==> config.mk <==
export PLATFORM = asap7
export DESIGN_NAME = memory_responder
export DESIGN_NICKNAME = d
export VERILOG_FILES = /design/src/rtl/memory_responder.sv
export SDC_FILE = /design/constraint.sdc
export NUM_CORES = 1
export LEC_CHECK = 0
export ABC_AREA = 1
export BUFFER_PORTS_ARGS = -buffer_cell BUFx4_ASAP7_75t_R
export CORE_MARGIN = 2
export CORE_UTILIZATION = 60
export CORNER = BC
export CTS_CLUSTER_SIZE = 16
export DETAILED_ROUTE_END_ITERATION = 7
export PLACE_DENSITY = 0.84
export SKIP_CTS_REPAIR_TIMING = 1
export SLEW_MARGIN = 20
export SYNTH_ARGS = -nofsm -noshare
export SYNTH_HDL_FRONTEND = slang
export SYNTH_SLANG_ARGS = --single-unit
==> constraint.sdc <==
# times in ps, capacitances in fF
create_clock -name clk -period 500 [get_ports clk]
set_clock_uncertainty 10 [all_clocks]
set_input_delay 25 -clock clk [delete_from_list [all_inputs] [get_ports clk]]
set_output_delay 25 -clock clk [all_outputs]
set_load 2 [all_outputs]
==> src/rtl/memory_responder.sv <==
// Memory responder: issues load/store requests to a 1-cycle synchronous RAM and
// returns in-order completions through a credit-protected response FIFO.
module memory_responder #(
  parameter int DEPTH  = 4,
  parameter int ADDR_W = 16
) (
  input  logic              clk,
  input  logic              rst,
  input  logic [ADDR_W-1:0] req_addr,
  input  logic [4:0]        req_dest_reg,
  input  logic [7:0]        req_data,
  input  logic [7:0]        req_dest_arch_regs,
  input  logic              req_store,
  input  logic              req_valid,
  output logic              req_ready,
  output logic              mem_en,
  output logic              mem_we,
  output logic [ADDR_W-1:0] mem_addr,
  output logic [7:0]        mem_wdata,
  input  logic [7:0]        mem_rdata,
  output logic [4:0]        resp_dest_reg,
  output logic [7:0]        resp_data,
  output logic [7:0]        resp_dest_arch_regs,
  output logic              resp_store,
  output logic              resp_valid,
  input  logic              resp_ready
);

  localparam int PTR_W = (DEPTH > 1) ? $clog2(DEPTH) : 1;
  localparam int CNT_W = PTR_W + 1;
  localparam logic [CNT_W-1:0] DEPTH_C = CNT_W'(DEPTH);

  typedef struct packed {
    logic [4:0] dest_reg;
    logic [7:0] data;
    logic [7:0] arch;
    logic       store;
  } entry_t;

  logic             accept_s;
  logic             push_s;
  logic             pop_s;
  logic [CNT_W-1:0] pending_s;
  entry_t           push_entry_s;
  entry_t           head_s;

  logic             inflight_r;
  logic [4:0]       s1_dest_reg_r;
  logic [7:0]       s1_data_r;
  logic [7:0]       s1_arch_r;
  logic             s1_store_r;

  entry_t           fifo_r [DEPTH];
  logic [PTR_W-1:0] wr_ptr_r;
  logic [PTR_W-1:0] rd_ptr_r;
  logic [CNT_W-1:0] occ_r;

  // Credit check counts the in-flight slot so a push can never hit a full FIFO
  always_comb begin
    pending_s = occ_r + CNT_W'(inflight_r);
    if (rst) begin
      req_ready = 1'b0;
    end else if (pending_s < DEPTH_C) begin
      req_ready = 1'b1;
    end else begin
      req_ready = 1'b0;
    end
    accept_s  = req_valid & req_ready;
    mem_en    = accept_s;
    mem_we    = accept_s & req_store;
    mem_addr  = req_addr;
    mem_wdata = req_data;
  end

  // Stage 1: hold request metadata while the RAM read is outstanding
  always_ff @(posedge clk or posedge rst) begin
    if (rst) begin
      inflight_r    <= 1'b0;
      s1_dest_reg_r <= 5'd0;
      s1_data_r     <= 8'd0;
      s1_arch_r     <= 8'd0;
      s1_store_r    <= 1'b0;
    end else begin
      inflight_r <= accept_s;
      if (accept_s) begin
        s1_dest_reg_r <= req_dest_reg;
        s1_data_r     <= req_data;
        s1_arch_r     <= req_dest_arch_regs;
        s1_store_r    <= req_store;
      end
    end
  end

  // Stage 2 entry build and FIFO head presentation
  always_comb begin
    push_s                = inflight_r;
    push_entry_s.dest_reg = s1_dest_reg_r;
    push_entry_s.arch     = s1_arch_r;
    push_entry_s.store    = s1_store_r;
    if (s1_store_r) begin
      push_entry_s.data = s1_data_r;
    end else begin
      push_entry_s.data = mem_rdata;
    end
    head_s              = fifo_r[rd_ptr_r];
    resp_valid          = (occ_r != {CNT_W{1'b0}});
    pop_s               = resp_valid & resp_ready;
    resp_dest_reg       = head_s.dest_reg;
    resp_data           = head_s.data;
    resp_dest_arch_regs = head_s.arch;
    resp_store          = head_s.store;
  end

  // Response FIFO storage, pointers and occupancy; entries clear so outputs read 0 in reset
  always_ff @(posedge clk or posedge rst) begin
    if (rst) begin
      for (int i = 0; i < DEPTH; i++) begin
        fifo_r[i] <= entry_t'(22'd0);
      end
      wr_ptr_r <= {PTR_W{1'b0}};
      rd_ptr_r <= {PTR_W{1'b0}};
      occ_r    <= {CNT_W{1'b0}};
    end else begin
      if (push_s) begin
        fifo_r[wr_ptr_r] <= push_entry_s;
        wr_ptr_r         <= wr_ptr_r + PTR_W'(1);
      end
      if (pop_s) begin
        rd_ptr_r <= rd_ptr_r + PTR_W'(1);
      end
      case ({push_s, pop_s})
        2'b10:   occ_r <= occ_r + CNT_W'(1);
        2'b01:   occ_r <= occ_r - CNT_W'(1);
        default: occ_r <= occ_r;
      endcase
    end
  end

  // Overflow guard on the credit scheme
  always @(posedge clk) begin
    if (!rst) begin
      assert (!(push_s && (occ_r == DEPTH_C)));
      assert (occ_r <= DEPTH_C);
    end
  end

endmodule

Yosys cells after proc, flatten, opt, wreduce, memory -nomap -nowiden. Index checks and enable logic that the tools add are counted.

Register bits: 118. Input port bits: 50. Output and inout port bits: 50. Logic and storage cells: 53.

Add/sub/neg operators: 5. Magnitude comparators: 4. Equality and inequality tests: 2. Mux-type cells: 10. Bitwise operators: 5. Reduce and logical (&&, ||, !) cells: 3.

Operator list (number): 88-bit bitwise mux (1); 22-bit two-way mux (3); 22-bit binary-select mux with 2-bit select (1); 22-bit demux with 2-bit select (1); 8-bit two-way mux (1); 3-bit greater-or-equal comparator (second input constant) (2); 2-bit inverter with 3-bit output (2); 3-bit case mux with 2 select lines (1); 2-bit by 1-bit adder with 2-bit output (second input constant) (2); 3-bit by 1-bit adder with 3-bit output (1); 3-bit by 1-bit adder with 3-bit output (second input constant) (1); 1-bit AND (3); 3-bit by 1-bit < comparator with 1-bit output (second input constant) (1); 3-bit < comparator (second input constant) (1); 3-bit nonzero test (1); 3-bit by 1-bit subtractor with 3-bit output (second input constant) (1); 2-bit by 1-bit equality test with 1-bit output (second input constant) (1); 2-bit equality test (second input constant) (1); 1-bit two-way mux (2); 2-bit nonzero test (1); 1-bit logical AND (1).

Logic depth before layout (Yosys ltp). Gate-level depths: netlist of run 1.

Word-level depth: 6. Depth in mapped cells: 8. Mapped depth without buffers: 7.

Least setup slack after synthesis of run 1. No wires, ideal clock.

Path kind: reg-to-output. Start: register occ_r[1]. End: output port mem_en. Data arrival time: 158.2 ps. Required time: 465.0 ps. Slack: 306.8 ps. Stages on the path, launching flop included: 9. Path buffers: 2. Path through: DFFASRHQNx1 -> INVx1 -> NAND2x1 -> OAI21x1 -> AOI21x1 -> BUFx6f -> BUFx12f -> NAND2x1 -> INVx1.

Longest elaborated chain between the ends: 5.

RTL lines: start, declared (line 56) `logic [CNT_W-1:0] occ_r;`; start signal, assigned (line 122) `occ_r <= {CNT_W{1'b0}};`; start signal, assigned (line 132) `2'b10: occ_r <= occ_r + CNT_W'(1);`; start signal, assigned (line 133) `2'b01: occ_r <= occ_r - CNT_W'(1);`; 3-bit by 1-bit adder with 3-bit output (line 60) `pending_s = occ_r + CNT_W'(inflight_r);`; 3-bit < comparator (line 63) `end else if (pending_s < DEPTH_C) begin`; 1-bit two-way mux (line 63); 1-bit two-way mux (line 61) `if (rst) begin`; named net req_ready (line 15) `output logic req_ready,`; 1-bit AND (line 68) `accept_s = req_valid & req_ready;`; end, declared (line 16) `output logic mem_en,`.

The timed path passes the listed nets, and every way through them passes these cells.

Worst setup path in the final report of run 1.
Start: register inflight_r. End: output port mem_we.

Longest elaborated chain between the ends: 6.

RTL lines: start, declared (line 47) `logic inflight_r;`; start signal, assigned (line 84) `inflight_r <= accept_s;`; 3-bit by 1-bit adder with 3-bit output (line 60); 3-bit < comparator (line 63); 1-bit two-way mux (line 63); 1-bit two-way mux (line 61); 1-bit AND (line 68); 1-bit AND (line 70) `mem_we = accept_s & req_store;`; end, declared (line 17) `output logic mem_we,`.

No other way between the ends.

==> results of run 1 <==
-- Yosys cell counts (5+ instances only) --
| cell | number | share of area, % |
|---|---|---|
| AO21x1 | 151 | 14 |
| BUFx2 | 43 | 3.3 |
| NAND3x1 | 24 | 4.0 |
| BUFx3 | 5 | 0.46 |
| BUFx6f | 6 | 0.92 |
| NOR2x1 | 86 | 7.9 |
| INVx1 | 59 | 2.7 |
| BUFx12f | 9 | 2.5 |
| DFFASRHQNx1 | 118 | 47 |
| OAI21x1 | 33 | 4.0 |
| OA21x2 | 22 | 2.4 |
| AO21x2 | 12 | 1.3 |
| NAND2x1 | 58 | 5.3 |
| XOR2x2 | 5 | 0.84 |
-- cell type report --
type / instances / area share (%)
Timing Repair Buffer: 151 / 11.5
Clock buffer: 26 / 4.36
Inverter: 65 / 2.85
Multi-Input combinational cell: 407 / 34.9
Sequential cell: 118 / 39.2
Tap cell: 92 / 2.35
Tie cell: 118 / 4.53
Clock inverter: 5 / 0.345
-- layer usage --
metal	vias to the layer above	part of all wire (%)
M7	-	0
M3	455	51
M6	0	0
M4	96	13
M2	3570	33
M5	6	2.8
M1	2426	-
-- logic make-up after synthesis --
family	Yosys count	share of synthesized area, %
DFF	118	47.0
buffers and inverters	133	11.2
other	1	0.0460
AOI/OAI and AO/OA	221	21.9
and+or+nand+nor	181	19.0
xor gates and xnor gates	5	0.843
-- worst paths after layout --
kind,end,slack [ps],cells past startpoint
setup / recovery,mem_we,154,7
hold / removal,occ_r[2],0.4,3
setup reg to reg,fifo_r[78],211,5
hold reg to reg,s1_data_r[5],36,3
max in group asynchronous,s1_arch_r[6],333,4
min in group clk,s1_store_r,3,5
-- report_power, final --
| part | total, mW | switching [mW] | internal, mW |
|---|---|---|---|
| clock network | 0.425 | 0.146 | 0.279 |
| logic | 1.03 | 0.521 | 0.511 |
| registers | 0.695 | 0.114 | 0.582 |
| total | 2.15 | 0.780 | 1.37 |
-- stage by stage --
step,area (um2),utilization (%)
final,114,73.3
after global routing,114,73.3
after CTS,108,69.7
after detailed placement,103,66.2
after global placement,103,66.2
after floorplan,100,-
-- sequential cells by signal, summed over array words and instances (netlist names) --
signal	cells
s1_store_r	1
rd_ptr_r	2
wr_ptr_r	2
s1_dest_reg_r	5
occ_r	3
s1_data_r	8
s1_arch_r	8
inflight_r	1
fifo_r	88
-- critical path, cell delays in order, from the launching register on --
cell	delay, ps
DFFASRHQNx1	79
INVx4	17
NAND3x1	17
AOI21x1	38
BUFx3	44
NAND3x1	22
INVx1	8
BUFx4	20
==> results.txt, run 1 <==
result of the run: complete, no violations
M4 global-route usage: 2.96%
post-detailed-route count of antenna-violating nets: 0
sequential element share of the synthesized area: 47.0%
Cells after DPL: 874
clock root buffer: BUFx4
Setup Crit Path Kind: reg -> out
die boundary width: 16.6 um
Total Wirelength: 1830 um
startpoint of the worst-slack reg-to-reg timing path: wr_ptr_r[1]
maximum number of pins on one net before global-route repair: 72
maximum vdd drop: 4800 uV
minimum clock period: 346 ps
count of distinct cell types in the synthesized netlist: 30
Slew @ Worst Pin: 195 ps
Final Max Tran Viols: 0
worst max-slew margin expressed relative to the limit: 39.0%
proportion of register bits with asynchronous set or reset after synthesis: 100%
crit share post-route: 69.2%
number of violations reported at the end of detailed-routing iteration 0: 185
Fillers: 683
global router's overall resource usage: 7.86%
critical path startpoint category: flip-flop
Routed wire per std cell: 1.86 um
area of the die: 275 um2
Critical path origin: inflight_r
clock buffer count from CTS: 17
most frequent standard cell in the layout excluding fill and tap cells: AO21x1
Die Y-Extent: 16.6 um
M3 Track Usage GR: 16.1%
most congested layer reported by global routing: M2
IO Count: 100
net count of the finished layout: 928
CTS max path bufs: 2
DP Wirelength: 1220 um
number of global-route vias before repair: 5721
Max Fclk: 2890 MHz
final cell count without fillers: 982
unrepaired setup endpoints after global routing: false
TritonCTS clock tree: built
average cell area after synthesis: 0.144 um2
routed length on M2: 596 um
routed length on M3: 938 um
total number of vias: 6553
Avg Vias per Cell: 6.67
clock edge transition at the registers on the reported setup and hold paths: 11 ps
global-route wire length before repair: 2880 um
first drt pass iteration count: 4
grt ovf: 0
clock insertion delay at the later pin of the skew report: 61 ps
smallest hold slack: 0.400 ps
number of hold violations in the final report: 0
post-route setup TNS: 0 ps
minimum setup slack after placement: 218 ps
data required time at the worst endpoint: 465 ps
most frequent cells in the layout: AO21x1, DFFASRHQNx1, TIEHIx1
Starting Density: 61.2%
overall power after layout: 2.15 mW
crit path capture type: output pin
total standard cell area after synthesis: 95.2 um2
GR M2 Demand/Resource: 17.0%
FF/Latch Area: 44.7 um2
number of register bits inferred by synthesis: 118
Worst EP arrival: 311 ps
area added between synthesis and finish: 19.8%
class of the most critical hold timing path: in -> async
max cap viols: 0
placeable core region: 156 um2
number of levels the H-tree was split into: 4
std cell rows: 46
power density normalized to cell area: 18900 mW/mm2
combined area of the multi-input logic cells: 39.8 um2
number of antenna diodes: 0
number of instances in the synthesized netlist: 659
CP Max Fanout: 15
M4 Routed Length: 240 um
total leakage power: 53.8 nW
routability congestion estimate: 0.567
CTS sink cnt: 118
share of cells above drive strength 1: 26.4%
number of setup violations in the final report: 0
# port buffers: 67
final worst slack: 154 ps
Main synth FF type: DFFASRHQNx1
count of warnings emitted by yosys: 1
post-route DRC violation count: 0
Power figures use the tool's default switching activity.
==> inputs of run 2 (changes only) <==
Settings changed: CORE_UTILIZATION 60 to 53, PLACE_DENSITY 0.84 to 0.79.
Clock period 500 ps to 292 ps, I/O delays scaled along.
==> results.txt, run 2 (synthesis gave the netlist of run 1 again) <==
CTS sink cnt: 118
# port buffers: 67
maximum vdd drop: 7200 uV
end of the worst register-to-register path: s1_arch_r[4]
TritonCTS clock tree: built
post-route DRC violation count: 0
number of global-route vias before repair: 5879
WHS Endpoint: s1_data_r[7]
Max Fclk: 3700 MHz
most frequent cells in the layout: AO21x1, DFFASRHQNx1, TIEHIx1
grt ovf: 0
post-route setup TNS: 0 ps
clock edge transition at the registers on the reported setup and hold paths: 11 ps
DP Wirelength: 1290 um
placeable core region: 176 um2
Top Registers: fifo_r (88), s1_arch_r (8), s1_data_r (8)
crit share post-route: 92.6%
clock root buffer: BUFx4
minimum clock period: 270 ps
CP Max Fanout: 13
CTS max path bufs: 2
Worst EP arrival: 246 ps
number of setup violations in the final report: 0
unrepaired setup endpoints after global routing: false
top layer in use: M5
total number of vias: 6633
maximum number of pins on one net before global-route repair: 70
routed length on M3: 975 um
critical path startpoint category: flip-flop
global-route wire length before repair: 2970 um
class of the most critical hold timing path: in -> reg
std cell rows: 49
clock insertion delay at the later pin of the skew report: 61 ps
clock buffer count from CTS: 17
total leakage power: 56.2 nW
Largest Register: fifo_r
flip-flop count of the largest register after layout: 88
post-detailed-route count of antenna-violating nets: 0
Slew @ Worst Pin: 137 ps
share of cells above drive strength 1: 29.6%
data required time at the worst endpoint: 267 ps
depth of the most critical reg-to-reg path: 9
Starting Density: 53.9%
Avg Vias per Cell: 6.45
number of antenna diodes: 0
routability congestion estimate: 0.569
startpoint of the worst-slack reg-to-reg timing path: occ_r[0]
minimum setup slack after placement: 74.5 ps
most frequent standard cell in the layout excluding fill and tap cells: AO21x1
area added between synthesis and finish: 23.4%
routed length on M2: 665 um
Die Y-Extent: 17.4 um
max cap viols: 0
die boundary width: 17.4 um
net count of the finished layout: 968
Final Max Tran Viols: 0
final cell count without fillers: 1028
M4 Routed Length: 225 um
power density normalized to cell area: 32100 mW/mm2
number of violations reported at the end of detailed-routing iteration 0: 201
final worst slack: 21.6 ps
number of cells on the worst hold path: 6
Total Wirelength: 1940 um
Cells after DPL: 884
Setup Crit Path Kind: reg -> out
area of the die: 303 um2
source of the worst hold timing path: req_data[7]
Fillers: 857
crit path capture type: output pin
result of the run: complete, no violations
global router's overall resource usage: 7.57%
first drt pass iteration count: 4
IO Count: 100
number of levels the H-tree was split into: 4
worst reg-to-reg setup slack: 62 ps
worst max-slew margin expressed relative to the limit: 57.3%
Routed wire per std cell: 1.89 um
number of hold violations in the final report: 0
==> run 2: cell count changes in the layout (fill, tap and decap cells not counted), sizes merged <==
cell,change
BUF,+40
==> run 2: area by class of cell <==
cell class / count / area [um2] / share of cell area, %
sequential: 118 / 44.7 / 38.1
multi-input combinational: 407 / 39.8 / 33.9
timing repair buffer: 191 / 16.2 / 13.8
tie: 118 / 5.16 / 4.39
clock buffer: 26 / 5.13 / 4.37
inverter: 65 / 3.25 / 2.77
tap: 98 / 2.86 / 2.43
clock inverter: 5 / 0.365 / 0.310
==> run 2: critical path: stages (launching register included) <==
cell         delay, ps
DFFASRHQNx1         59
INVx1               17
NAND2x1             14
OAI21x1              9
AOI21x1             20
BUFx3               32
BUFx4               28
==> run 2: where the power goes <==
group          total [mW]  internal [mW]  switching [mW]
Clock               0.749          0.495           0.254
Combinational        1.84          0.920           0.917
Sequential           1.19          0.995           0.191
==> run 2: worst max-delay path by stage <==
| stage | start | depth (start not counted) | slack [ps] | end |
|---|---|---|---|---|
| 2_1_floorplan | rst | 1 | 49 | fifo_r[0] |
| 4_1_cts | inflight_r | 5 | 10 | req_ready |
| 5_1_grt | occ_r[0] | 6 | 12 | req_ready |
| 3_3_place_gp | inflight_r | 5 | 79 | fifo_r[16] |
| 3_5_place_dp | inflight_r | 5 | 74 | req_ready |
| 6_report | occ_r[0] | 6 | 22 | req_ready |
==> run 2: per-stage QoR <==
step           instance area [um2]  hold slack [ps]  util, %  power (mW)
6_report                       117             2.51     66.6        3.77
4_1_cts                        109            -37.3     61.9        3.69
2_1_floorplan                  100             7.84        -        2.65
3_5_place_dp                   104             19.2     58.8        2.95
5_1_grt                        117            0.666     66.6        3.89
3_3_place_gp                   104             19.2     58.8        2.92
==> run 2: layer usage <==
layer | GRT usage [%] | vias to the layer above
M6 | 0 | 0
M7 | 0 | -
M3 | 15.0 | 414
M5 | 2.56 | 0
M2 | 16.5 | 3617
M1 | - | 2506
M4 | 2.98 | 96
==> inputs of run 3 (changes only) <==
Settings changed: ABC_AREA 1 to unset, CORE_MARGIN 2 to unset, CORE_UTILIZATION 53 to 52, PLACE_DENSITY 0.79 to 0.78.
==> results.txt, run 3 <==
routability congestion estimate: 0.530
number of levels the H-tree was split into: 4
finished layout cell area: 111 um2
crit share post-route: 94.0%
CTS sink cnt: 118
count of warnings emitted by yosys: 1
most frequent cells in the layout: DFFASRHQNx1, TIEHIx1, NAND2x1
DP Wirelength: 1090 um
worst max-slew margin expressed relative to the limit: 33.5%
total standard cell area after synthesis: 89.6 um2
final worst slack: 17.5 ps
# port buffers: 67
placeable core region: 169 um2
depth of the most critical reg-to-reg path: 6
violated checks: hold timing
largest cells by area after synthesis: DFFASRHQNx1, OA21x2, NAND2x1, BUFx2, AO21x1
Total Wirelength: 1750 um
CTS max path bufs: 2
grt ovf: 0
top cell type by total area after synthesis: DFFASRHQNx1
post-detailed-route count of antenna-violating nets: 0
number of violations reported at the end of detailed-routing iteration 0: 155
clock buffer count from CTS: 17
CP Max Fanout: 23
maximum vdd drop: 8410 uV
end of the worst register-to-register path: s1_data_r[6]
worst reg-to-reg setup slack: 65 ps
Worst EP arrival: 250 ps
critical path startpoint category: flip-flop
clock insertion delay at the later pin of the skew report: 61 ps
Setup Crit Path Kind: reg -> out
smallest hold slack: -7.60 ps
Routed wire per std cell: 1.85 um
Final Max Tran Viols: 0
die boundary width: 15.1 um
share of cells above drive strength 1: 42.1%
data required time at the worst endpoint: 267 ps
Avg Vias per Cell: 6.65
global router's overall resource usage: 9.37%
power density normalized to cell area: 32900 mW/mm2
most frequent cell after synthesis: DFFASRHQNx1
clock root buffer: BUFx4
clock edge transition at the registers on the reported setup and hold paths: 11 ps
M4 Routed Length: 229 um
net count of the finished layout: 892
top cell type's share of synthesized area: 49.9%
startpoint of the worst-slack reg-to-reg timing path: inflight_r
final cell count without fillers: 949
post-route setup TNS: 0 ps
flip-flop count of the largest register after layout: 88
global-route wire length before repair: 2730 um
IO Count: 100
Largest Register: fifo_r
area added between synthesis and finish: 23.7%
Layout Utilization: 65.4%
total number of vias: 6310
Top Registers: fifo_r (88), s1_arch_r (8), s1_data_r (8)
TritonCTS clock tree: built
crit path capture type: output pin
number of register bits inferred by synthesis: 118
overall power after layout: 3.65 mW
unrepaired setup endpoints after global routing: false
Starting Density: 52.9%
Fillers: 809
proportion of register bits with asynchronous set or reset after synthesis: 100%
Cells after DPL: 845
first drt pass iteration count: 4
sequential element share of the synthesized area: 49.9%
top post-synthesis cells by count: DFFASRHQNx1, NAND2x1, OA21x2, BUFx2, INVx1
number of setup violations in the final report: 0
Max Fclk: 3640 MHz
Main synth FF type: DFFASRHQNx1
routed length on M2: 598 um
standard cell area after detailed placement: 100 um2
number of hold violations in the final report: 4
number of antenna diodes: 0
number of instances in the synthesized netlist: 616
minimum clock period: 275 ps
area of the die: 229 um2
class of the most critical hold timing path: in -> async
number of global-route vias before repair: 5514
Slew @ Worst Pin: 213 ps
total leakage power: 57.5 nW
routed length on M3: 882 um
result of the run: complete, but fails checks
average cell area after synthesis: 0.145 um2
max cap viols: 0
Die Y-Extent: 15.1 um
std cell rows: 48
maximum number of pins on one net before global-route repair: 119
count of distinct cell types in the synthesized netlist: 26
post-route DRC violation count: 0
minimum setup slack after placement: 68.8 ps
run 3: worst max-delay path by stage:
stage / depth (start not counted) / startpoint / to / slack, ps
4_1_cts: 5 / occ_r[0] / mem_we / 2
3_3_place_gp: 5 / occ_r[0] / mem_we / 72
3_5_place_dp: 5 / occ_r[0] / mem_we / 69
2_1_floorplan: 5 / rst / s1_dest_reg_r[0] / 61
6_report: 5 / inflight_r / req_ready / 17
5_1_grt: 5 / inflight_r / req_ready / 7
run 3: worst max-delay path, stage by stage, from the launching register on:
cell	delay, ps
DFFASRHQNx1	60
OR3x1	30
XOR2x2	30
BUFx3	32
NOR2x1	12
BUFx4	21
run 3: logic make-up (layout without fill, tap and decap cells):
family | count (synthesis) | count (layout) | synth area share (%)
xor gates and xnor gates | 6 | 6 | 1.07
buffers and inverters | 118 | 237 | 8.95
and+or+nand+nor | 186 | 187 | 18.5
other | 1 | 118 | 0.0488
AOI/OAI and AO/OA | 187 | 187 | 21.5
DFF | 118 | 118 | 49.9
run 3: routing by layer:
layer | global-route usage [%] | up-vias
M6 | 0.0562 | 0
M4 | 3.33 | 71
M7 | 0 | -
M2 | 21.8 | 3475
M1 | - | 2321
M5 | 2.80 | 4
M3 | 18.2 | 439
run 3: area by class of cell:
cell class	count	area, um2	share of cell area [%]
Sequential cell	118	44.7	40.4
Multi-Input combinational cell	380	36.9	33.3
Timing Repair Buffer	156	13.8	12.5
Tie cell	118	5.16	4.66
Clock buffer	29	5.13	4.63
Tap cell	96	2.80	2.53
Inverter	51	2.26	2.04
Clock inverter	1	0.0729	0.0658
run 3: where the power goes:
group | internal (mW) | switching, mW
clock network | 0.476 | 0.234
registers | 1.03 | 0.220
logic | 0.959 | 0.732
total | 2.46 | 1.19
